## src/rtl/pipeline_ctrl_pkg.sv

```systemverilog
// Shared types and default widths for the pipeline stage-sequencing controller.
package pipe_ctrl_pkg;

    localparam int MASK_W_DEF = 8;
    localparam int CNT_W_DEF  = 16;
    localparam int REG_IDX_W  = 3;

    typedef enum logic {
        ST_RUN,
        ST_MULTI
    } state_t;

endpackage

```

## src/rtl/pipeline_ctrl_if.sv

```systemverilog
// Event inputs and stage controls exchanged between the pipeline and its sequencer.
interface pipeline_ctrl_if
    import pipe_ctrl_pkg::*;
#(
    parameter int MASK_W = MASK_W_DEF,
    parameter int CNT_W  = CNT_W_DEF
);

    logic                 hdu_stall;
    logic                 redirect_valid;
    logic                 mem_busy;
    logic                 mult_start;
    logic [MASK_W-1:0]    mult_mask;

    logic                 pc_wr;
    logic                 pc_sel;
    logic                 fd_en;
    logic                 dr_en;
    logic                 re_en;
    logic                 em_en;
    logic                 mw_en;
    logic                 bubble_fd;
    logic                 bubble_dr;
    logic                 bubble_re;
    logic                 bubble_em;
    logic                 bubble_mw;
    logic                 mult_active;
    logic [REG_IDX_W-1:0] mult_reg;
    logic [REG_IDX_W-1:0] mult_offset;
    logic                 mult_last;
    logic [CNT_W-1:0]     stall_cycles;

    // The controller is the master: it consumes events and drives stage controls.
    modport master (
        input  hdu_stall, redirect_valid, mem_busy, mult_start, mult_mask,
        output pc_wr, pc_sel, fd_en, dr_en, re_en, em_en, mw_en,
               bubble_fd, bubble_dr, bubble_re, bubble_em, bubble_mw,
               mult_active, mult_reg, mult_offset, mult_last, stall_cycles
    );

    modport slave (
        output hdu_stall, redirect_valid, mem_busy, mult_start, mult_mask,
        input  pc_wr, pc_sel, fd_en, dr_en, re_en, em_en, mw_en,
               bubble_fd, bubble_dr, bubble_re, bubble_em, bubble_mw,
               mult_active, mult_reg, mult_offset, mult_last, stall_cycles
    );

endinterface

```

## src/rtl/pipeline_ctrl_mask_pick.sv

```systemverilog
// Lowest-set-bit encoder for LM/SM micro-sequencing: index, remaining mask, last flag.
module mask_pick
    import pipe_ctrl_pkg::*;
#(
    parameter int MASK_W = MASK_W_DEF
) (
    input  logic [MASK_W-1:0]    i_mask,
    output logic [REG_IDX_W-1:0] o_idx,
    output logic [MASK_W-1:0]    o_cleared,
    output logic                 o_one
);

    // Scanning downward lets the lowest set bit overwrite any higher one.
    always_comb begin
        o_idx = '0;
        for (int i = MASK_W - 1; i >= 0; i--) begin
            if (i_mask[i]) begin
                o_idx = REG_IDX_W'(i);
            end
        end
    end

    assign o_cleared = i_mask & (i_mask - MASK_W'(1));
    assign o_one     = (i_mask != '0) && (o_cleared == '0);

endmodule

```

## src/rtl/pipeline_ctrl.sv

```systemverilog
// Pipeline stage sequencer: arbitrates memory back-pressure, redirects, LM/SM and load-use stalls.
module pipeline_ctrl
    import pipe_ctrl_pkg::*;
#(
    parameter int MASK_W = MASK_W_DEF,
    parameter int CNT_W  = CNT_W_DEF
) (
    input  logic             clk,
    input  logic             rst,
    pipeline_ctrl_if.master  ctrl_bus
);

    state_t               r_state;
    logic [MASK_W-1:0]    r_mask;
    logic [REG_IDX_W-1:0] r_offset;
    logic [CNT_W-1:0]     r_stallCnt;

    logic [REG_IDX_W-1:0] w_idx;
    logic [MASK_W-1:0]    w_cleared;
    logic                 w_one;
    logic                 w_pcWr;
    logic                 w_multGo;

    mask_pick #(.MASK_W(MASK_W)) u_maskPick (
        .i_mask    (r_mask),
        .o_idx     (w_idx),
        .o_cleared (w_cleared),
        .o_one     (w_one)
    );

    assign w_multGo              = ctrl_bus.mult_start && (ctrl_bus.mult_mask != '0);
    assign ctrl_bus.pc_wr        = w_pcWr;
    assign ctrl_bus.stall_cycles = r_stallCnt;

    // Priority chain: reset drain, mem_busy, redirect, MULTI, LM/SM entry, load-use.
    always_comb begin
        w_pcWr               = 1'b1;
        ctrl_bus.pc_sel      = 1'b0;
        ctrl_bus.fd_en       = 1'b1;
        ctrl_bus.dr_en       = 1'b1;
        ctrl_bus.re_en       = 1'b1;
        ctrl_bus.em_en       = 1'b1;
        ctrl_bus.mw_en       = 1'b1;
        ctrl_bus.bubble_fd   = 1'b0;
        ctrl_bus.bubble_dr   = 1'b0;
        ctrl_bus.bubble_re   = 1'b0;
        ctrl_bus.bubble_em   = 1'b0;
        ctrl_bus.bubble_mw   = 1'b0;
        ctrl_bus.mult_active = 1'b0;
        ctrl_bus.mult_reg    = '0;
        ctrl_bus.mult_offset = '0;
        ctrl_bus.mult_last   = 1'b0;
        if (!rst) begin
            w_pcWr             = 1'b0;
            ctrl_bus.bubble_fd = 1'b1;
            ctrl_bus.bubble_dr = 1'b1;
            ctrl_bus.bubble_re = 1'b1;
            ctrl_bus.bubble_em = 1'b1;
            ctrl_bus.bubble_mw = 1'b1;
        end else if (ctrl_bus.mem_busy) begin
            w_pcWr             = 1'b0;
            ctrl_bus.fd_en     = 1'b0;
            ctrl_bus.dr_en     = 1'b0;
            ctrl_bus.re_en     = 1'b0;
            ctrl_bus.em_en     = 1'b0;
            ctrl_bus.bubble_mw = 1'b1;
        end else if (ctrl_bus.redirect_valid) begin
            ctrl_bus.pc_sel    = 1'b1;
            ctrl_bus.bubble_fd = 1'b1;
            ctrl_bus.bubble_dr = 1'b1;
            ctrl_bus.bubble_re = 1'b1;
        end else if (r_state == ST_MULTI) begin
            w_pcWr               = 1'b0;
            ctrl_bus.fd_en       = 1'b0;
            ctrl_bus.dr_en       = 1'b0;
            ctrl_bus.mult_active = 1'b1;
            ctrl_bus.mult_reg    = w_idx;
            ctrl_bus.mult_offset = r_offset;
            ctrl_bus.mult_last   = w_one;
        end else if (w_multGo || ctrl_bus.hdu_stall) begin
            w_pcWr             = 1'b0;
            ctrl_bus.fd_en     = 1'b0;
            ctrl_bus.dr_en     = 1'b0;
            ctrl_bus.bubble_re = 1'b1;
        end
    end

    always_ff @(posedge clk) begin
        if (!rst) begin
            r_state    <= ST_RUN;
            r_mask     <= '0;
            r_offset   <= '0;
            r_stallCnt <= '0;
        end else begin
            if (!w_pcWr && (r_stallCnt != '1)) begin
                r_stallCnt <= r_stallCnt + CNT_W'(1);
            end
            if (ctrl_bus.mem_busy) begin
                r_state  <= r_state;
            end else if (ctrl_bus.redirect_valid) begin
                r_state  <= ST_RUN;
                r_mask   <= '0;
                r_offset <= '0;
            end else if (r_state == ST_MULTI) begin
                r_mask   <= w_cleared;
                r_offset <= w_one ? '0 : r_offset + REG_IDX_W'(1);
                if (w_one) begin
                    r_state <= ST_RUN;
                end
            end else if (w_multGo) begin
                r_state  <= ST_MULTI;
                r_mask   <= ctrl_bus.mult_mask;
                r_offset <= '0;
            end
        end
    end

endmodule

```

## src/flat_wrapper.sv

```systemverilog
// flat-port wrapper written by rule: the top's interface ports become plain ports
module pipeline_ctrl_flat import pipe_ctrl_pkg::*;
#(
    parameter int MASK_W = MASK_W_DEF,
    parameter int CNT_W  = CNT_W_DEF
)
  (clk, rst, ctrl_bus_hdu_stall, ctrl_bus_redirect_valid, ctrl_bus_mem_busy, ctrl_bus_mult_start, ctrl_bus_mult_mask, ctrl_bus_pc_wr, ctrl_bus_pc_sel, ctrl_bus_fd_en, ctrl_bus_dr_en, ctrl_bus_re_en, ctrl_bus_em_en, ctrl_bus_mw_en, ctrl_bus_bubble_fd, ctrl_bus_bubble_dr, ctrl_bus_bubble_re, ctrl_bus_bubble_em, ctrl_bus_bubble_mw, ctrl_bus_mult_active, ctrl_bus_mult_reg, ctrl_bus_mult_offset, ctrl_bus_mult_last, ctrl_bus_stall_cycles);
  pipeline_ctrl_if #(.MASK_W(MASK_W), .CNT_W(CNT_W)) ctrl_bus_i ();
  input  logic clk;
  input  logic rst;
  input wire logic [$bits(ctrl_bus_i.hdu_stall)-1:0] ctrl_bus_hdu_stall;
  input wire logic [$bits(ctrl_bus_i.redirect_valid)-1:0] ctrl_bus_redirect_valid;
  input wire logic [$bits(ctrl_bus_i.mem_busy)-1:0] ctrl_bus_mem_busy;
  input wire logic [$bits(ctrl_bus_i.mult_start)-1:0] ctrl_bus_mult_start;
  input wire logic [$bits(ctrl_bus_i.mult_mask)-1:0] ctrl_bus_mult_mask;
  output wire logic [$bits(ctrl_bus_i.pc_wr)-1:0] ctrl_bus_pc_wr;
  output wire logic [$bits(ctrl_bus_i.pc_sel)-1:0] ctrl_bus_pc_sel;
  output wire logic [$bits(ctrl_bus_i.fd_en)-1:0] ctrl_bus_fd_en;
  output wire logic [$bits(ctrl_bus_i.dr_en)-1:0] ctrl_bus_dr_en;
  output wire logic [$bits(ctrl_bus_i.re_en)-1:0] ctrl_bus_re_en;
  output wire logic [$bits(ctrl_bus_i.em_en)-1:0] ctrl_bus_em_en;
  output wire logic [$bits(ctrl_bus_i.mw_en)-1:0] ctrl_bus_mw_en;
  output wire logic [$bits(ctrl_bus_i.bubble_fd)-1:0] ctrl_bus_bubble_fd;
  output wire logic [$bits(ctrl_bus_i.bubble_dr)-1:0] ctrl_bus_bubble_dr;
  output wire logic [$bits(ctrl_bus_i.bubble_re)-1:0] ctrl_bus_bubble_re;
  output wire logic [$bits(ctrl_bus_i.bubble_em)-1:0] ctrl_bus_bubble_em;
  output wire logic [$bits(ctrl_bus_i.bubble_mw)-1:0] ctrl_bus_bubble_mw;
  output wire logic [$bits(ctrl_bus_i.mult_active)-1:0] ctrl_bus_mult_active;
  output wire logic [$bits(ctrl_bus_i.mult_reg)-1:0] ctrl_bus_mult_reg;
  output wire logic [$bits(ctrl_bus_i.mult_offset)-1:0] ctrl_bus_mult_offset;
  output wire logic [$bits(ctrl_bus_i.mult_last)-1:0] ctrl_bus_mult_last;
  output wire logic [$bits(ctrl_bus_i.stall_cycles)-1:0] ctrl_bus_stall_cycles;
  assign ctrl_bus_i.hdu_stall = ctrl_bus_hdu_stall;
  assign ctrl_bus_i.redirect_valid = ctrl_bus_redirect_valid;
  assign ctrl_bus_i.mem_busy = ctrl_bus_mem_busy;
  assign ctrl_bus_i.mult_start = ctrl_bus_mult_start;
  assign ctrl_bus_i.mult_mask = ctrl_bus_mult_mask;
  assign ctrl_bus_pc_wr = ctrl_bus_i.pc_wr;
  assign ctrl_bus_pc_sel = ctrl_bus_i.pc_sel;
  assign ctrl_bus_fd_en = ctrl_bus_i.fd_en;
  assign ctrl_bus_dr_en = ctrl_bus_i.dr_en;
  assign ctrl_bus_re_en = ctrl_bus_i.re_en;
  assign ctrl_bus_em_en = ctrl_bus_i.em_en;
  assign ctrl_bus_mw_en = ctrl_bus_i.mw_en;
  assign ctrl_bus_bubble_fd = ctrl_bus_i.bubble_fd;
  assign ctrl_bus_bubble_dr = ctrl_bus_i.bubble_dr;
  assign ctrl_bus_bubble_re = ctrl_bus_i.bubble_re;
  assign ctrl_bus_bubble_em = ctrl_bus_i.bubble_em;
  assign ctrl_bus_bubble_mw = ctrl_bus_i.bubble_mw;
  assign ctrl_bus_mult_active = ctrl_bus_i.mult_active;
  assign ctrl_bus_mult_reg = ctrl_bus_i.mult_reg;
  assign ctrl_bus_mult_offset = ctrl_bus_i.mult_offset;
  assign ctrl_bus_mult_last = ctrl_bus_i.mult_last;
  assign ctrl_bus_stall_cycles = ctrl_bus_i.stall_cycles;
  pipeline_ctrl #(.MASK_W(MASK_W), .CNT_W(CNT_W)) u_core (.clk(clk), .rst(rst), .ctrl_bus(ctrl_bus_i));
endmodule
```

## config.mk

```make
export PLATFORM = asap7
export DESIGN_NAME = pipeline_ctrl_flat
export DESIGN_NICKNAME = d
export VERILOG_FILES = /design/src/rtl/pipeline_ctrl_pkg.sv /design/src/rtl/pipeline_ctrl_if.sv /design/src/rtl/pipeline_ctrl_mask_pick.sv /design/src/rtl/pipeline_ctrl.sv /design/src/flat_wrapper.sv
export SDC_FILE = /design/constraint.sdc
export NUM_CORES = 1
export LEC_CHECK = 0
export BUFFER_PORTS_ARGS = -buffer_cell BUFx2_ASAP7_75t_R
export CAP_MARGIN = 10
export CORE_MARGIN = 1
export CORE_UTILIZATION = 55
export CORNER = BC
export CTS_CLUSTER_DIAMETER = 5
export DETAILED_ROUTE_END_ITERATION = 12
export GPL_TIMING_DRIVEN = 0
export PLACE_DENSITY = 0.94
export RECOVER_POWER = 50
export SLEW_MARGIN = 10
export SYNTH_ARGS = -nofsm -noshare
export SYNTH_HDL_FRONTEND = slang
export SYNTH_SLANG_ARGS = --single-unit
```

## constraint.sdc

```tcl
# times in ps, capacitances in fF
create_clock -name clk -period 290 [get_ports clk]
set_input_delay 0 -clock clk [delete_from_list [all_inputs] [get_ports clk]]
set_output_delay 0 -clock clk [all_outputs]
set_load 1 [all_outputs]
```

## asap7_excerpts/config.mk

```make
# Excerpt of asap7/config.mk
# The design's config.mk overrides what is set with ?=.
export DONT_USE_CELLS          = *x1p*_ASAP7* *xp*_ASAP7*
export DONT_USE_CELLS          += SDF* ICG*
export PLACE_DENSITY ?= 0.60
export MIN_ROUTING_LAYER       ?= M2
export MIN_CLK_ROUTING_LAYER   ?= M4
export MAX_ROUTING_LAYER       ?= M7
```

## asap7_excerpts/tech.lef

```lef
# Excerpt of asap7/lef/asap7_tech_1x_201209.lef
LAYER M2
  TYPE ROUTING ;
  DIRECTION HORIZONTAL ;
  WIDTH 0.018 ;
  PITCH 0.045 0.036 ;
END M2
LAYER M3
  TYPE ROUTING ;
  DIRECTION VERTICAL ;
  PITCH 0.036 ;
  WIDTH 0.018 ;
END M3
LAYER M4
  TYPE ROUTING ;
  DIRECTION HORIZONTAL ;
  PITCH 0.048 ;
  WIDTH 0.024 ;
END M4
LAYER M5
  TYPE ROUTING ;
  DIRECTION VERTICAL ;
  PITCH 0.048 ;
  WIDTH 0.024 ;
END M5
LAYER M6
  TYPE ROUTING ;
  DIRECTION HORIZONTAL ;
  PITCH 0.064 ;
  WIDTH 0.032 ;
END M6
LAYER M7
  TYPE ROUTING ;
  DIRECTION VERTICAL ;
  PITCH 0.064 ;
  WIDTH 0.032 ;
  TYPE ROUTING ;
  DIRECTION VERTICAL ;
END M7
# Excerpt of asap7/lef/asap7sc7p5t_28_R_1x_220121a.lef
SITE asap7sc7p5t
  CLASS CORE ;
  SIZE 0.054 BY 0.270 ;
END asap7sc7p5t
```

## asap7_excerpts/setRC.tcl

```tcl
# Excerpt of asap7/setRC.tcl
# Resistance in kohm and capacitance in fF, per um of wire. Final timing uses extracted values instead.
set_layer_rc -layer M2 -resistance 4.62311E-02 -capacitance 1.84542E-01
set_layer_rc -layer M3 -resistance 3.63251E-02 -capacitance 1.53955E-01
set_layer_rc -layer M4 -resistance 2.03083E-02 -capacitance 1.89434E-01
set_layer_rc -layer M5 -resistance 1.93005E-02 -capacitance 1.71593E-01
set_layer_rc -layer M6 -resistance 1.18619E-02 -capacitance 1.76146E-01
set_layer_rc -layer M7 -resistance 1.25311E-02 -capacitance 1.47030E-01
set_wire_rc -signal -resistance 3.23151E-02 -capacitance 1.73323E-01
set_wire_rc -clock -resistance 5.13971E-02 -capacitance 1.44549E-01
```

## asap7_excerpts/cells.lib

```liberty
/* Parts of the Liberty data used for synthesis and timing (excerpt, values as in the source). It
   holds, for a selection of cell families, the type with the most total area after synthesis of the
   first run. Some cells of the worst setup path after synthesis of the first run are included.
   Delay tables are given for some arcs of that path. Of an arc's conditions, only those that set
   its delay on the path are kept. Units and nominal conditions, the same in each file, are given
   once. Other cells, attributes and tables are omitted. */
/* asap7/lib/NLDM/asap7sc7p5t_AO_RVT_FF_nldm_211120.lib.gz */
library (asap7sc7p5t_AO_RVT_FF_nldm_211120) {
  delay_model : table_lookup;
  capacitive_load_unit (1,ff);
  leakage_power_unit : "1pW";
  time_unit : "1ps";
  voltage_unit : "1V";
  nom_temperature : 0;
  nom_voltage : 0.77;
  operating_conditions (PVT_0P77V_0C) {
    process : 1;
    temperature : 0;
    voltage : 0.77;
  }
  cell (AO21x1_ASAP7_75t_R) {
    area : 0.08748;
    leakage_power () {
      value : 82.0151;
    }
    pin (Y) {
      direction : output;
      function : "(A1 * A2) + (B)";
    }
    pin (A1) {
      direction : input;
      capacitance : 0.620008;
      rise_capacitance : 0.620008;
      fall_capacitance : 0.611597;
    }
    pin (A2) {
      direction : input;
      capacitance : 0.634173;
      rise_capacitance : 0.634173;
      fall_capacitance : 0.634001;
    }
    pin (B) {
      direction : input;
      capacitance : 0.634463;
      rise_capacitance : 0.626818;
      fall_capacitance : 0.634463;
    }
  }
}
/* asap7/lib/NLDM/asap7sc7p5t_INVBUF_RVT_FF_nldm_220122.lib.gz */
library (asap7sc7p5t_INVBUF_RVT_FF_nldm_211120) {
  lu_table_template (delay_template_7x7_x1) {
    variable_1 : input_net_transition;
    variable_2 : total_output_net_capacitance;
  }
  cell (BUFx2_ASAP7_75t_R) {
    area : 0.0729;
    leakage_power () {
      value : 86.9786;
    }
    pin (Y) {
      direction : output;
      function : "A";
    }
    pin (A) {
      direction : input;
      capacitance : 0.577042;
      rise_capacitance : 0.577042;
      fall_capacitance : 0.576706;
    }
  }
  cell (BUFx6f_ASAP7_75t_R) {
    area : 0.1458;
    pin (Y) {
      direction : output;
      function : "A";
      timing () {
        related_pin : "A";
        timing_sense : positive_unate;
        timing_type : combinational;
        cell_fall (delay_template_7x7_x1) {
          index_1 ("5, 10, 20, 40, 80, 160, 320");
          index_2 ("2.88, 5.76, 11.52, 23.04, 46.08, 92.16, 184.32");
          values ( \
            "11.6621, 13.293, 16.0337, 20.8956, 30.1405, 48.369, 84.7359", \
            "13.3651, 14.9841, 17.745, 22.5971, 31.841, 50.0699, 86.4332", \
            "16.4406, 18.0847, 20.795, 25.6444, 34.9128, 53.1437, 89.5148", \
            "20.8547, 22.59, 25.426, 30.38, 39.6808, 57.9089, 94.2168", \
            "27.0463, 28.9333, 31.9833, 37.1106, 46.4456, 64.7215, 101.006", \
            "35.7222, 37.8226, 41.1084, 46.4533, 55.8543, 74.0139, 110.301", \
            "48.2373, 50.5824, 54.2681, 60.1279, 69.7688, 87.9994, 124.265" \
          );
        }
      }
    }
    pin (A) {
      direction : input;
      capacitance : 1.33316;
      rise_capacitance : 1.33316;
      fall_capacitance : 1.32962;
    }
  }
}
/* asap7/lib/NLDM/asap7sc7p5t_OA_RVT_FF_nldm_211120.lib.gz */
library (asap7sc7p5t_OA_RVT_FF_nldm_211120) {
  lu_table_template (delay_template_7x7_x1) {
    variable_1 : input_net_transition;
    variable_2 : total_output_net_capacitance;
  }
  cell (OA211x2_ASAP7_75t_R) {
    area : 0.11664;
    leakage_power () {
      value : 109.87;
    }
    pin (Y) {
      direction : output;
      function : "(A1 * B * C) + (A2 * B * C)";
      timing () {
        related_pin : "B";
        timing_sense : positive_unate;
        timing_type : combinational;
        when : "(A1 * A2 * C)";
        cell_fall (delay_template_7x7_x1) {
          index_1 ("5, 10, 20, 40, 80, 160, 320");
          index_2 ("1.44, 2.88, 5.76, 11.52, 23.04, 46.08, 92.16");
          values ( \
            "25.5709, 28.4498, 33.0229, 40.6906, 54.6497, 81.6411, 135.344", \
            "27.1545, 30.0301, 34.6137, 42.2793, 56.2518, 83.2508, 136.919", \
            "30.2822, 33.1619, 37.7473, 45.4664, 59.4371, 86.4662, 140.152", \
            "37.2423, 40.0897, 44.6696, 52.339, 66.1468, 93.1346, 146.809", \
            "48.6831, 51.7503, 56.5542, 64.3494, 78.3568, 105.297, 158.872", \
            "65.2794, 68.6959, 73.9071, 82.1731, 96.3258, 123.216, 176.919", \
            "90.0987, 93.9446, 99.7867, 108.586, 123.282, 150.49, 204.032" \
          );
        }
      }
    }
    pin (A1) {
      direction : input;
      capacitance : 0.541166;
      rise_capacitance : 0.536639;
      fall_capacitance : 0.541166;
    }
    pin (A2) {
      direction : input;
      capacitance : 0.570419;
      rise_capacitance : 0.570067;
      fall_capacitance : 0.570419;
    }
    pin (B) {
      direction : input;
      capacitance : 0.437017;
      rise_capacitance : 0.437017;
      fall_capacitance : 0.430291;
    }
    pin (C) {
      direction : input;
      capacitance : 0.447261;
      rise_capacitance : 0.447261;
      fall_capacitance : 0.439142;
    }
  }
}
/* asap7/lib/NLDM/asap7sc7p5t_SIMPLE_RVT_FF_nldm_211120.lib.gz */
library (asap7sc7p5t_SIMPLE_RVT_FF_nldm_250407) {
  cell (AND3x1_ASAP7_75t_R) {
    area : 0.08748;
    cell_leakage_power : 64.4823;
    leakage_power () {
      value : 64.4823;
    }
    pin (Y) {
      direction : output;
      function : "(A * B * C)";
    }
    pin (A) {
      direction : input;
      capacitance : 0.653322;
      rise_capacitance : 0.652422;
      fall_capacitance : 0.653322;
    }
    pin (B) {
      direction : input;
      capacitance : 0.612447;
      rise_capacitance : 0.612447;
      fall_capacitance : 0.601276;
    }
    pin (C) {
      direction : input;
      capacitance : 0.645417;
      rise_capacitance : 0.645417;
      fall_capacitance : 0.633478;
    }
  }
}
/* asap7/lib/NLDM/asap7sc7p5t_SEQ_RVT_FF_nldm_220123.lib */
library (asap7sc7p5t_SEQ_RVT_FF_nldm_220123) {
  cell (DFFHQNx1_ASAP7_75t_R) {
    area : 0.2916;
    leakage_power () {
      value : 150.698;
    }
    pin (QN) {
      direction : output;
      function : "IQN";
    }
    pin (CLK) {
      direction : input;
      capacitance : 0.52201;
      rise_capacitance : 0.517449;
      fall_capacitance : 0.52201;
    }
    pin (D) {
      direction : input;
      capacitance : 0.62135;
      rise_capacitance : 0.62135;
      fall_capacitance : 0.619256;
    }
    ff (IQN,IQNN) {
      clocked_on : "CLK";
      next_state : "!D";
    }
  }
}
```

* Use of the excerpt's cells after synthesis of the first run *
instances and area
  cell type                      number  area (um^2)
  DFFHQNx1                       28      8.165
  OA211x2                        18      2.100
  AND3x1                         19      1.662
  AO21x1                         18      1.575
  BUFx2                          18      1.312
  BUFx6f                         1       0.146
  types not in the excerpt (24)  143     13.443
  all cells                      245     28.402

* Slew, load and delay along the worst setup path after synthesis of the first run *
OpenSTA, ideal clock, no wires.

launch
  path type = register -> register
  launch clock arrival = 0.0 ps

arcs
  cell type  timing arc  edges         input transition (ps)  fanout  load (fF)  arc delay (ps)
  DFFHQNx1   CLK -> QN   rise -> fall  0.0                    4       2.92       40.2
  OR5x1      B -> Y      fall -> fall  25.0                   5       4.03       43.4
  OR4x1      B -> Y      fall -> fall  28.2                   4       3.04       36.5
  BUFx6f     A -> Y      fall -> fall  21.7                   10      8.05       19.6
  OA21x2     A2 -> Y     fall -> fall  10.6                   2       1.71       18.9
  AO21x1     A2 -> Y     fall -> fall  9.0                    1       0.43       13.7
  OA211x2    B -> Y      fall -> fall  6.0                    1       0.62       24.2

end of the path
  arrival time = 196.5 ps
  data required time = 279.9 ps
  setup slack = 83.4 ps

==> results of run 1 <==
[kinds of logic after synthesis]
logic type	after synthesis	synth area share (%)
flip-flops	28	28.75
AO/OA/AOI/OAI	71	30.08
other	1	0.1540
AND/OR/NAND/NOR	89	28.39
buffers and inverters	53	11.04
adder cells (fa/ha/maj)	1	0.4620
XOR/XNOR	2	1.129
[per-layer routing]
metal  share of wire, %  GRT usage (%)
M7                    0              0
M6                    0              0
M5                  3.1          2.503
M2                   34          18.47
M4                   11          2.299
M3                   52          19.65
[worst paths after layout]
check	startpoint	end	slack, ps	cells past startpoint
setup / recovery	u_core.r_state$_SDFFE_PN0N_	ctrl_bus_fd_en	50	8
hold / removal	ctrl_bus_mem_busy	u_core.r_state$_SDFFE_PN0N_	2	4
setup reg to reg	u_core.ctrl_bus.stall_cycles[1]$_SDFFE_PN0P_	u_core.ctrl_bus.stall_cycles[7]$_SDFFE_PN0P_	71	6
hold reg to reg	u_core.ctrl_bus.stall_cycles[15]$_SDFFE_PN0P_	u_core.ctrl_bus.stall_cycles[15]$_SDFFE_PN0P_	41	1
[state kept, by name (all words and copies together) (netlist names)]
name,count
u_core.ctrl_bus.stall_cycles,16
u_core.r_mask,8
u_core.r_offset,3
u_core.r_state,1
[layout by cell type (no fill, tap or decap), types with 2 or more instances in the layout]
cell,instances
BUFx2,84
AO21x1,18
OR5x1,2
AND2x2,8
OR3x1,12
OR4x1,8
NOR2x1,13
BUFx3,2
AOI211x1,5
NAND2x1,14
OA211x2,18
OR2x2,6
DFFHQNx1,28
AO31x2,5
XNOR2x2,2
AND4x1,7
INVx1,30
AND3x1,19
OA21x2,11
OAI21x1,5
AOI21x1,5
[through the flow]
step / util [%] / hold slack (ps) / std cells
floorplan: - / 6.149 / 245
global placement: 66.64 / 20.40 / 344
detailed placement: 66.64 / 21.08 / 344
CTS: 69.55 / 1.835 / 364
global route: 69.52 / 0.9011 / 364
finish: 69.52 / 2.035 / 364
[worst max-delay path, cell delays in order, from the launching register on]
cell	delay [ps]
DFFHQNx1	53
NOR2x1	16
OR3x1	22
OR3x1	22
BUFx3	22
BUFx4f	24
NAND2x1	13
BUFx2	15
BUFx2	12
[power by group through the flow]
stage,clock network [W],registers [W],logic [W]
after floorplan,0,0.000159,0.0000571
after global placement,0,0.000159,0.0000726
after detailed placement,0,0.000159,0.0000736
after CTS,0.0000649,0.000153,0.0000783
after global routing,0.0000681,0.000154,0.0000818
final,0.0000646,0.000153,0.0000788
[area by class of cell]
class                   instances  area [sq um]
plain buffers                  22         1.750
repair buffers                 63         4.593
clock buffers                   3        0.2187
well taps                      52         1.516
multi-input cells             163         17.06
inverters                      31         1.371
flip-flops and latches         28         8.165
fillers                       250         15.25
tie cells                       1       0.04374
clock inverters                 1       0.07290
==> impl_metrics.csv, run 1 <==
group,metric,value,unit
drt,postRouteWirelength,615,um
timing,hold_viol,0,
clocking,cts_resized,0,
power_and_ir_drop,vdd_ir_drop_max,0.002477,V
timing,skew,5.121,ps
drt,drcViolationCount,0,
timing,fmax,4169,MHz
grt,grt_pass1_vias,2314,
final_layout,num_antenna_cells,0,
place,port_buffers,47,
clocking,cts_tree,"done",
drt,via_per_inst,6.758,
timing,finalSetupTns,0,ps
clocking,cts_root_buf,"BUFx2",
place,place_area,33.34,sq um
hold_path,min_path_type,"primary input to flop",
timing,rsz0062_at_grt,"no",
drt,first_pass_iters,4,
synthesis,seq_area_frac_synth,28.75,%
floorplanning,core-area,50.04,sq um
synthesis,ys_types,30,
drt,route.m4.wl,68,um
clocking,clkLatencyLatePin,41,ps
floorplanning,dieWidth,9.186,um
synthesis,yosys.area.top_type,"DFFHQNx1",
place,dp_slack,73.68,ps
grt,globalRouteOverflowTotal,0,
drt,m3_length,319,um
power_and_ir_drop,powerDensity,8533,nW/um^2
synthesis,ys_ff_latch,28,
timing,setup_viol,0,
synthesis,synth-warning-count,1,
grt,grt_first_pass_wirelength,1010,um
drt,first_iter_violations,25,
grt,grt_usage,8.940,%
timing,min_period,239.9,ps
floorplanning,rows,26,
job,drv_cap,0,
synthesis,synth_most_common_cell,"INVx1",
timing,slew_headroom,79.56,%
clocking,cts_setup_buffers,0,
power_and_ir_drop,switching_share,31.23,%
clocking,htreeDepth,1,
clocking,cts.path.max_buffers,2,
power_and_ir_drop,leakagePower,22.44,nW
power_and_ir_drop,p_total,0.0002968,W
drt,antenna_left,0,
grt,grt_max_degree,17,
timing,maxSlewViolCount,0,
drt,wl_m2,207,um
clocking,hold_buffers,16,
synthesis,async_reset_ff_share,0,%
synthesis,synth_top_area_share,28.75,%
timing,setup_slack,50.11,ps
clocking,clock_sinks,28,
synthesis,synthTopCellsByCount,"29 x INVx1, 28 x DFFHQNx1, 19 x AND3x1",
power_and_ir_drop,p_int,0.0002041,W
worst_setup_path,crit_fanout,10,
timing,tightest_slew,65.41,ps
worst_setup_path,worst_setup_path_end_kind,"primary output",
final_layout,syn_to_final_growth,22.48,%
place,dp_hpwl,479.4,um
final_layout,final_nets,327,
worst_setup_path,worstSetupStartpointType,"flop",
worst_setup_path,crit_arrival,240,ps
synthesis,postSynthCellCount,245,
floorplanning,die_area,84.38,sq um
timing,finalCritPeriodShare,82.72,%
place,gp_congestion,0.5295,
clocking,numCtsBuffers,3,
drt,wl_per_cell,1.690,um
final_layout,drive_gt1_share,45.51,%
power_and_ir_drop,power_frac_seq,51.7,%
floorplanning,start_util,56.76,%
status,status,"finished clean",
synthesis,synthesis.nets,259,
drt,num_vias,2460,
power_and_ir_drop,p_clk_share,21.8,%
synthesis,syn-cell-area,28.40,sq um
synthesis,synthFlopType,"DFFHQNx1",
final_layout,fin_area,34.79,sq um
synthesis,syn_avg_cell_area,0.1159,sq um
synthesis,ys_top_cells_by_area,"DFFHQNx1 29%, OA211x2 7.4%, AND3x1 5.9%, AO21x1 5.5%, BUFx2 4.6%",
worst_setup_path,required,290,ps
floorplanning,die_y,9.186,um
worst_setup_path,criticalPathCategory,"flop to primary output",
floorplanning,io_pins,50,
power_and_ir_drop,pwr-share-comb,26.5,%
clocking,path_clk_slew,40,ps
power_and_ir_drop,switchingPower,0.00009271,W
Note: power is estimated with default switching activity, not from simulation.
==> run 2, diff against run 1 <==
Settings changed: CORE_UTILIZATION 55 to 50, PLACE_DENSITY 0.94 to 0.9.
Clock period 290 ps to 190 ps, I/O delays scaled along.
==> run 2 against run 1 <==
  * The flow now finishes with violations (setup timing)
  * Global-route usage increased by 0.62 points
  * Sequential power increased by 53%
  * Clock power increased by 55%
  * Register-to-register slack got worse by 85 ps
  * Wire length increased by 19%
  * Die area increased by 7.8%
  * Sequential share of layout area decreased by 2.3 points
  * Power increased by 61%
  * Critical path type unchanged
==> impl_metrics.csv, run 2 (synthesis gave the netlist of run 1 again) <==
group,metric,value,unit
final_layout,drive_gt1_share,52.92,%
floorplanning,dieWidth,9.536,um
worst_setup_path,crit_fanout,4,
worst_setup_path,r2r_start,"u_core.ctrl_bus.stall_cycles[1]$_SDFFE_PN0P_",
clocking,cts_tree,"done",
final_layout,final_nets,357,
clocking,htreeDepth,1,
place,dp_slack,-25.01,ps
final_layout,num_antenna_cells,0,
floorplanning,io_pins,50,
clocking,cts.path.max_buffers,2,
drt,via_per_inst,6.955,
drt,first_iter_violations,48,
floorplanning,die_y,9.536,um
grt,grt_usage,9.560,%
drt,postRouteWirelength,733,um
drt,first_pass_iters,3,
timing,slew_headroom,81.52,%
clocking,numCtsBuffers,3,
hold_path,min_path_type,"primary input to flop",
final_layout,largest_register_ffs,16,
timing,setup_viol,19,
place,dp_hpwl,465.9,um
worst_setup_path,criticalPathCategory,"flop to primary output",
floorplanning,rows,27,
hold_path,hp-start,"ctrl_bus_mem_busy",
status,status,"complete, but fails checks",
hold_path,whs_endpoint,"u_core.r_state$_SDFFE_PN0N_",
place,gp_congestion,0.5584,
timing,tightest_slew,59.14,ps
floorplanning,start_util,51.91,%
drt,wl_m2,238,um
floorplanning,core-area,54.72,sq um
place,dp.cells,346,
worst_setup_path,reg2regPathDepth,6,
worst_setup_path,worst_setup_path_end_kind,"primary output",
worst_setup_path,r2r_slack,-14,ps
timing,hold_viol,0,
place,port_buffers,47,
final_layout,syn_to_final_growth,36.29,%
timing,skew,3.930,ps
drt,num_vias,2754,
clocking,cts_root_buf,"BUFx2",
worst_setup_path,crit_arrival,206,ps
grt,grt_pass1_vias,2495,
clocking,clkLatencyLatePin,41,ps
timing,min_period,205.6,ps
clocking,path_clk_slew,38,ps
final_layout,fin_cells,396,
grt,globalRouteOverflowTotal,0,
timing,finalCritPeriodShare,108.2,%
drt,route.m4.wl,90,um
timing,setup_slack,-15.64,ps
clocking,clock_sinks,28,
hold_path,holdPathStages,4,
timing,maxSlewViolCount,0,
worst_setup_path,r2r_end,"u_core.ctrl_bus.stall_cycles[1]$_SDFFE_PN0P_",
worst_setup_path,worstSetupStartpointType,"flop",
final_layout,fill_cells,244,
final_layout,layout_commonest_cell,"BUFx2",
drt,m3_length,376,um
status,violations,"setup timing",
timing,fmax,4863,MHz
power_and_ir_drop,powerDensity,12340,nW/um^2
drt,wl_per_cell,1.851,um
power_and_ir_drop,vdd_ir_drop_max,0.003157,V
final_layout,mostFrequentLayoutCells,"67 x BUFx2, 42 x BUFx3, 28 x INVx1",
grt,grt_first_pass_wirelength,1117,um
job,drv_cap,0,
drt,antenna_left,0,
floorplanning,die_area,90.94,sq um
worst_setup_path,required,190,ps
drt,drcViolationCount,0,
timing,rsz0062_at_grt,"yes",
grt,grt_max_degree,17,
power_and_ir_drop,leakagePower,28.78,nW
==> run 2: cell count changes in the layout (fill, tap and decap cells not counted), sizes merged <==
| cell | before | now |
|---|---|---|
| BUF | 88 | 118 |
==> run 2: worst max path at each step <==
stage | startpoint | slack, ps | end | depth (start not counted)
2_1_floorplan | u_core.ctrl_bus.stall_cycles[0]$_SDFFE_PN0P_ | -16 | u_core.ctrl_bus.stall_cycles[1]$_SDFFE_PN0P_ | 6
3_3_place_gp | u_core.ctrl_bus.stall_cycles[0]$_SDFFE_PN0P_ | -24 | u_core.ctrl_bus.stall_cycles[1]$_SDFFE_PN0P_ | 6
3_5_place_dp | u_core.ctrl_bus.stall_cycles[0]$_SDFFE_PN0P_ | -25 | u_core.ctrl_bus.stall_cycles[1]$_SDFFE_PN0P_ | 6
4_1_cts | u_core.r_mask[1]$_SDFFE_PN0P_ | -21 | ctrl_bus_mult_last | 7
5_1_grt | u_core.r_mask[3]$_SDFFE_PN0P_ | -21 | ctrl_bus_mult_last | 6
6_report | u_core.r_mask[3]$_SDFFE_PN0P_ | -16 | ctrl_bus_mult_last | 6
==> run 2: timing repair <==
item | CTS | global route
pin swaps | 16 | 19
setup buffers | 22 | 17
hold buffers | 16 | 0
hold endpoints to repair | 19 | 0
gates resized for setup | 29 | 12
endpoints found under the setup margin | 27 | 30
==> run 2: worst max-delay path: stages (launching register included) <==
cell	delay, ps
DFFHQNx2	50
BUFx6f	16
MAJx2	18
AO22x1	18
OA211x2	27
OA211x2	23
BUFx3	13
==> run 2: report_power, final <==
group          switching [W]  leakage [nW]  internal, W
clock network      0.0000750         0.179    0.0000252
registers         0.00000479          4.68     0.000229
logic              0.0000700          23.9    0.0000737
==> run 2: cell type report <==
type                       instances  area [sq um]  area share, %
multi-input combinational        163         17.54          45.31
timing repair buffer             100         8.223          21.24
sequential                        28         8.194          21.17
tap                               54         1.575          4.068
buffer                            15         1.429          3.691
inverter                          31         1.414          3.653
clock buffer                       3        0.2187         0.5650
clock inverter                     1       0.07290         0.1883
tie                                1       0.04374         0.1130
==> run 2: stage by stage <==
step / power [W] / setup TNS (ps) / util [%] / area [sq um] / hold WS, ps
after floorplan: 0.0003293 / -75.54 / - / 28.47 / 6.149
after global placement: 0.0003533 / -220.6 / 61.18 / 33.48 / 20.22
after detailed placement: 0.0003543 / -232.7 / 61.18 / 33.48 / 20.20
after CTS: 0.0004718 / -77.52 / 69.01 / 37.76 / 2.321
after global routing: 0.0004898 / -222.5 / 70.74 / 38.71 / 1.007
final: 0.0004778 / -125.2 / 70.74 / 38.71 / 1.757
==> run 2: routing by layer <==
metal	global-route usage [%]	share of wire, %	up-vias
M1	-	-	1047
M2	20.45	32	1435
M3	20.32	51	232
M4	2.205	12	40
M5	3.119	3.8	0
M6	0	0	0
M7	0	0	-
==> run 3, diff against run 2 <==
Settings changed: CORE_UTILIZATION 50 to 55, PLACE_DENSITY 0.9 to 0.94, SKIP_LAST_GASP set to 1.
Clock period 190 ps to 230 ps, I/O delays scaled along.
==> run 3 against run 2 <==
  * The flow now finishes without violations
  * Clock power fell by 19%
  * Sequential share of layout area rose by 2.2 points
  * Via count fell by 8.2%
  * Hold slack improved by 0.42 ps
  * Critical path depth rose by 2
  * Global-route usage fell by 0.57 points
  * Critical path type unchanged
  * Critical endpoint is now ctrl_bus_fd_en
  * Largest cell class unchanged
  * Largest power group unchanged
  * Highest routed layer unchanged
==> impl_metrics.csv, run 3 (synthesis gave the netlist of run 1 again) <==
group,metric,value,unit
timing,skew,4.491,ps
floorplanning,dieWidth,9.186,um
final_layout,drive_gt1_share,46.33,%
drt,first_pass_iters,4,
worst_setup_path,worst_setup_path_end_kind,"primary output",
final_layout,final_nets,328,
grt,globalRouteOverflowTotal,0,
power_and_ir_drop,vdd_ir_drop_max,0.003160,V
final_layout,fill_cells,251,
timing,min_period,226.4,ps
drt,highest_layer,"M5",
worst_setup_path,crit_fanout,10,
drt,m3_length,331,um
hold_path,min_path_type,"primary input to flop",
power_and_ir_drop,leakagePower,22.84,nW
clocking,numCtsBuffers,3,
drt,drcViolationCount,0,
place,place_area,33.34,sq um
timing,slew_headroom,81.41,%
floorplanning,io_pins,50,
worst_setup_path,path_cells,"NOR2x1, OR3x1, OR3x1, BUFx4f, BUFx6f, NAND2x1, BUFx2, BUFx2",
floorplanning,rows,26,
drt,wl_m2,208,um
floorplanning,die_y,9.186,um
drt,num_vias,2529,
clocking,clock_sinks,28,
drt,antenna_left,0,
clocking,cts_root_buf,"BUFx2",
worst_setup_path,r2r_slack,11,ps
timing,rsz0062_at_grt,"yes",
final_layout,largest_register_ffs,16,
drt,first_iter_violations,27,
status,status,"finished clean",
timing,maxSlewViolCount,0,
final_layout,layout_commonest_cell,"BUFx2",
grt,grt_max_degree,17,
floorplanning,core-area,50.04,sq um
drt,wl_per_cell,1.723,um
worst_setup_path,crit_arrival,226,ps
place,dp_hpwl,479.4,um
drt,route.m4.wl,69,um
final_layout,mostFrequentLayoutCells,"81 x BUFx2, 29 x INVx1, 27 x DFFHQNx1",
final_layout,seq_area,8.179,sq um
worst_setup_path,max_stage_delay,46,ps
grt,grt_usage,8.990,%
final_layout,fin_area,35.01,sq um
grt,grt_pass1_vias,2337,
drt,via_per_inst,6.929,
worst_setup_path,required,230,ps
worst_setup_path,worst-path-buf-inv,4,
final_layout,syn_to_final_growth,23.25,%
clocking,htreeDepth,1,
final_layout,multi_input_area,17.06,sq um
final_layout,num_antenna_cells,0,
timing,setup_viol,0,
worst_setup_path,criticalPathCategory,"flop to primary output",
worst_setup_path,crit_family,"simple AND/OR/NAND/NOR gates",
floorplanning,start_util,56.76,%
worst_setup_path,worstSetupStartpointType,"flop",
grt,grt_first_pass_wirelength,1018,um
clocking,clkLatencyLatePin,40,ps
clocking,cts_tree,"done",
worst_setup_path,crit_slowest_cell,"DFFHQNx1",
clocking,path_clk_slew,39,ps
clocking,cts.path.max_buffers,2,
drt,postRouteWirelength,629,um
place,port_buffers,47,
hold_path,holdPathStages,4,
timing,finalCritPeriodShare,98.44,%
timing,fmax,4417,MHz
worst_setup_path,cp.depth,8,
timing,hold_viol,0,
floorplanning,die_area,84.38,sq um
final_layout,utilization,69.96,%
worst_setup_path,reg2regPathDepth,6,
job,drv_cap,0,
place,gp_congestion,0.5295,
power_and_ir_drop,powerDensity,10760,nW/um^2
timing,whs,2.176,ps
timing,tightest_slew,59.49,ps
==> run 3: cell count changes in the layout (fill, tap and decap cells not counted), moves of 2 or more <==
cell	delta
BUFx3	-37
BUFx2	+14
BUFx6f	-7
NAND2x1	+2
NAND2x2	-2
NOR2x1	+2
NOR2x2	-2
OR2x2	+2
OR2x6	-2
==> run 3: worst reg2reg max path, stage by stage, from the launching register on <==
cell and delay [ps]:
DFFHQNx1 51, OR5x1 46, OR4x1 39, BUFx6f 21, NOR2x1 13, OR3x1 20, AND3x1 20
==> run 3: where the power goes <==
part	total (W)	internal [W]	switching [W]
combinational	0.000102	0.0000491	0.0000528
clock	0.0000815	0.0000208	0.0000608
sequential	0.000193	0.000189	0.00000414
==> run 3: cell type report <==
cell class / count / share of cell area (%)
buffer: 22 / 5.289
clock inverter: 1 / 0.2082
clock buffer: 3 / 0.6247
multi-input combinational: 163 / 48.73
sequential: 28 / 23.37
tie: 1 / 0.1249
inverter: 31 / 3.957
timing repair buffer: 64 / 13.37
tap: 52 / 4.332
==> run 3: stage by stage <==
stage           power, W  instances  setup WS [ps]  setup TNS [ps]
2_1_floorplan  0.0002720        245          23.37               0
3_3_place_gp   0.0002918        344          16.57               0
3_5_place_dp   0.0002932        344          13.69               0
4_1_cts        0.0003748        365        -0.4463         -0.4463
5_1_grt        0.0003849        365         -3.503          -3.503
6_report       0.0003767        365          3.596               0
==> run 3: metal layers <==
metal | vias up | track usage [%]
M1 | 989 | -
M2 | 1296 | 18.39
M3 | 212 | 19.94
M4 | 32 | 2.299
M5 | 0 | 2.503
M6 | 0 | 0
M7 | - | 0
==> run 3: repair_timing <==
item / 4_1_cts / 5_1_grt
gates resized for setup: 1 / 5
hold buffers: 16 / 0
setup buffers: 1 / 0
setup endpoints to repair: 2 / 2
endpoints found under the hold margin: 19 / 0
==> run 3: worst paths after layout <==
| kind | startpoint | end |
|---|---|---|
| max | u_core.r_state$_SDFFE_PN0N_ | ctrl_bus_fd_en |
| min reg2reg | u_core.ctrl_bus.stall_cycles[15]$_SDFFE_PN0P_ | u_core.ctrl_bus.stall_cycles[15]$_SDFFE_PN0P_ |
| max reg2reg | u_core.ctrl_bus.stall_cycles[1]$_SDFFE_PN0P_ | u_core.ctrl_bus.stall_cycles[7]$_SDFFE_PN0P_ |
| min | ctrl_bus_mem_busy | u_core.r_state$_SDFFE_PN0N_ |
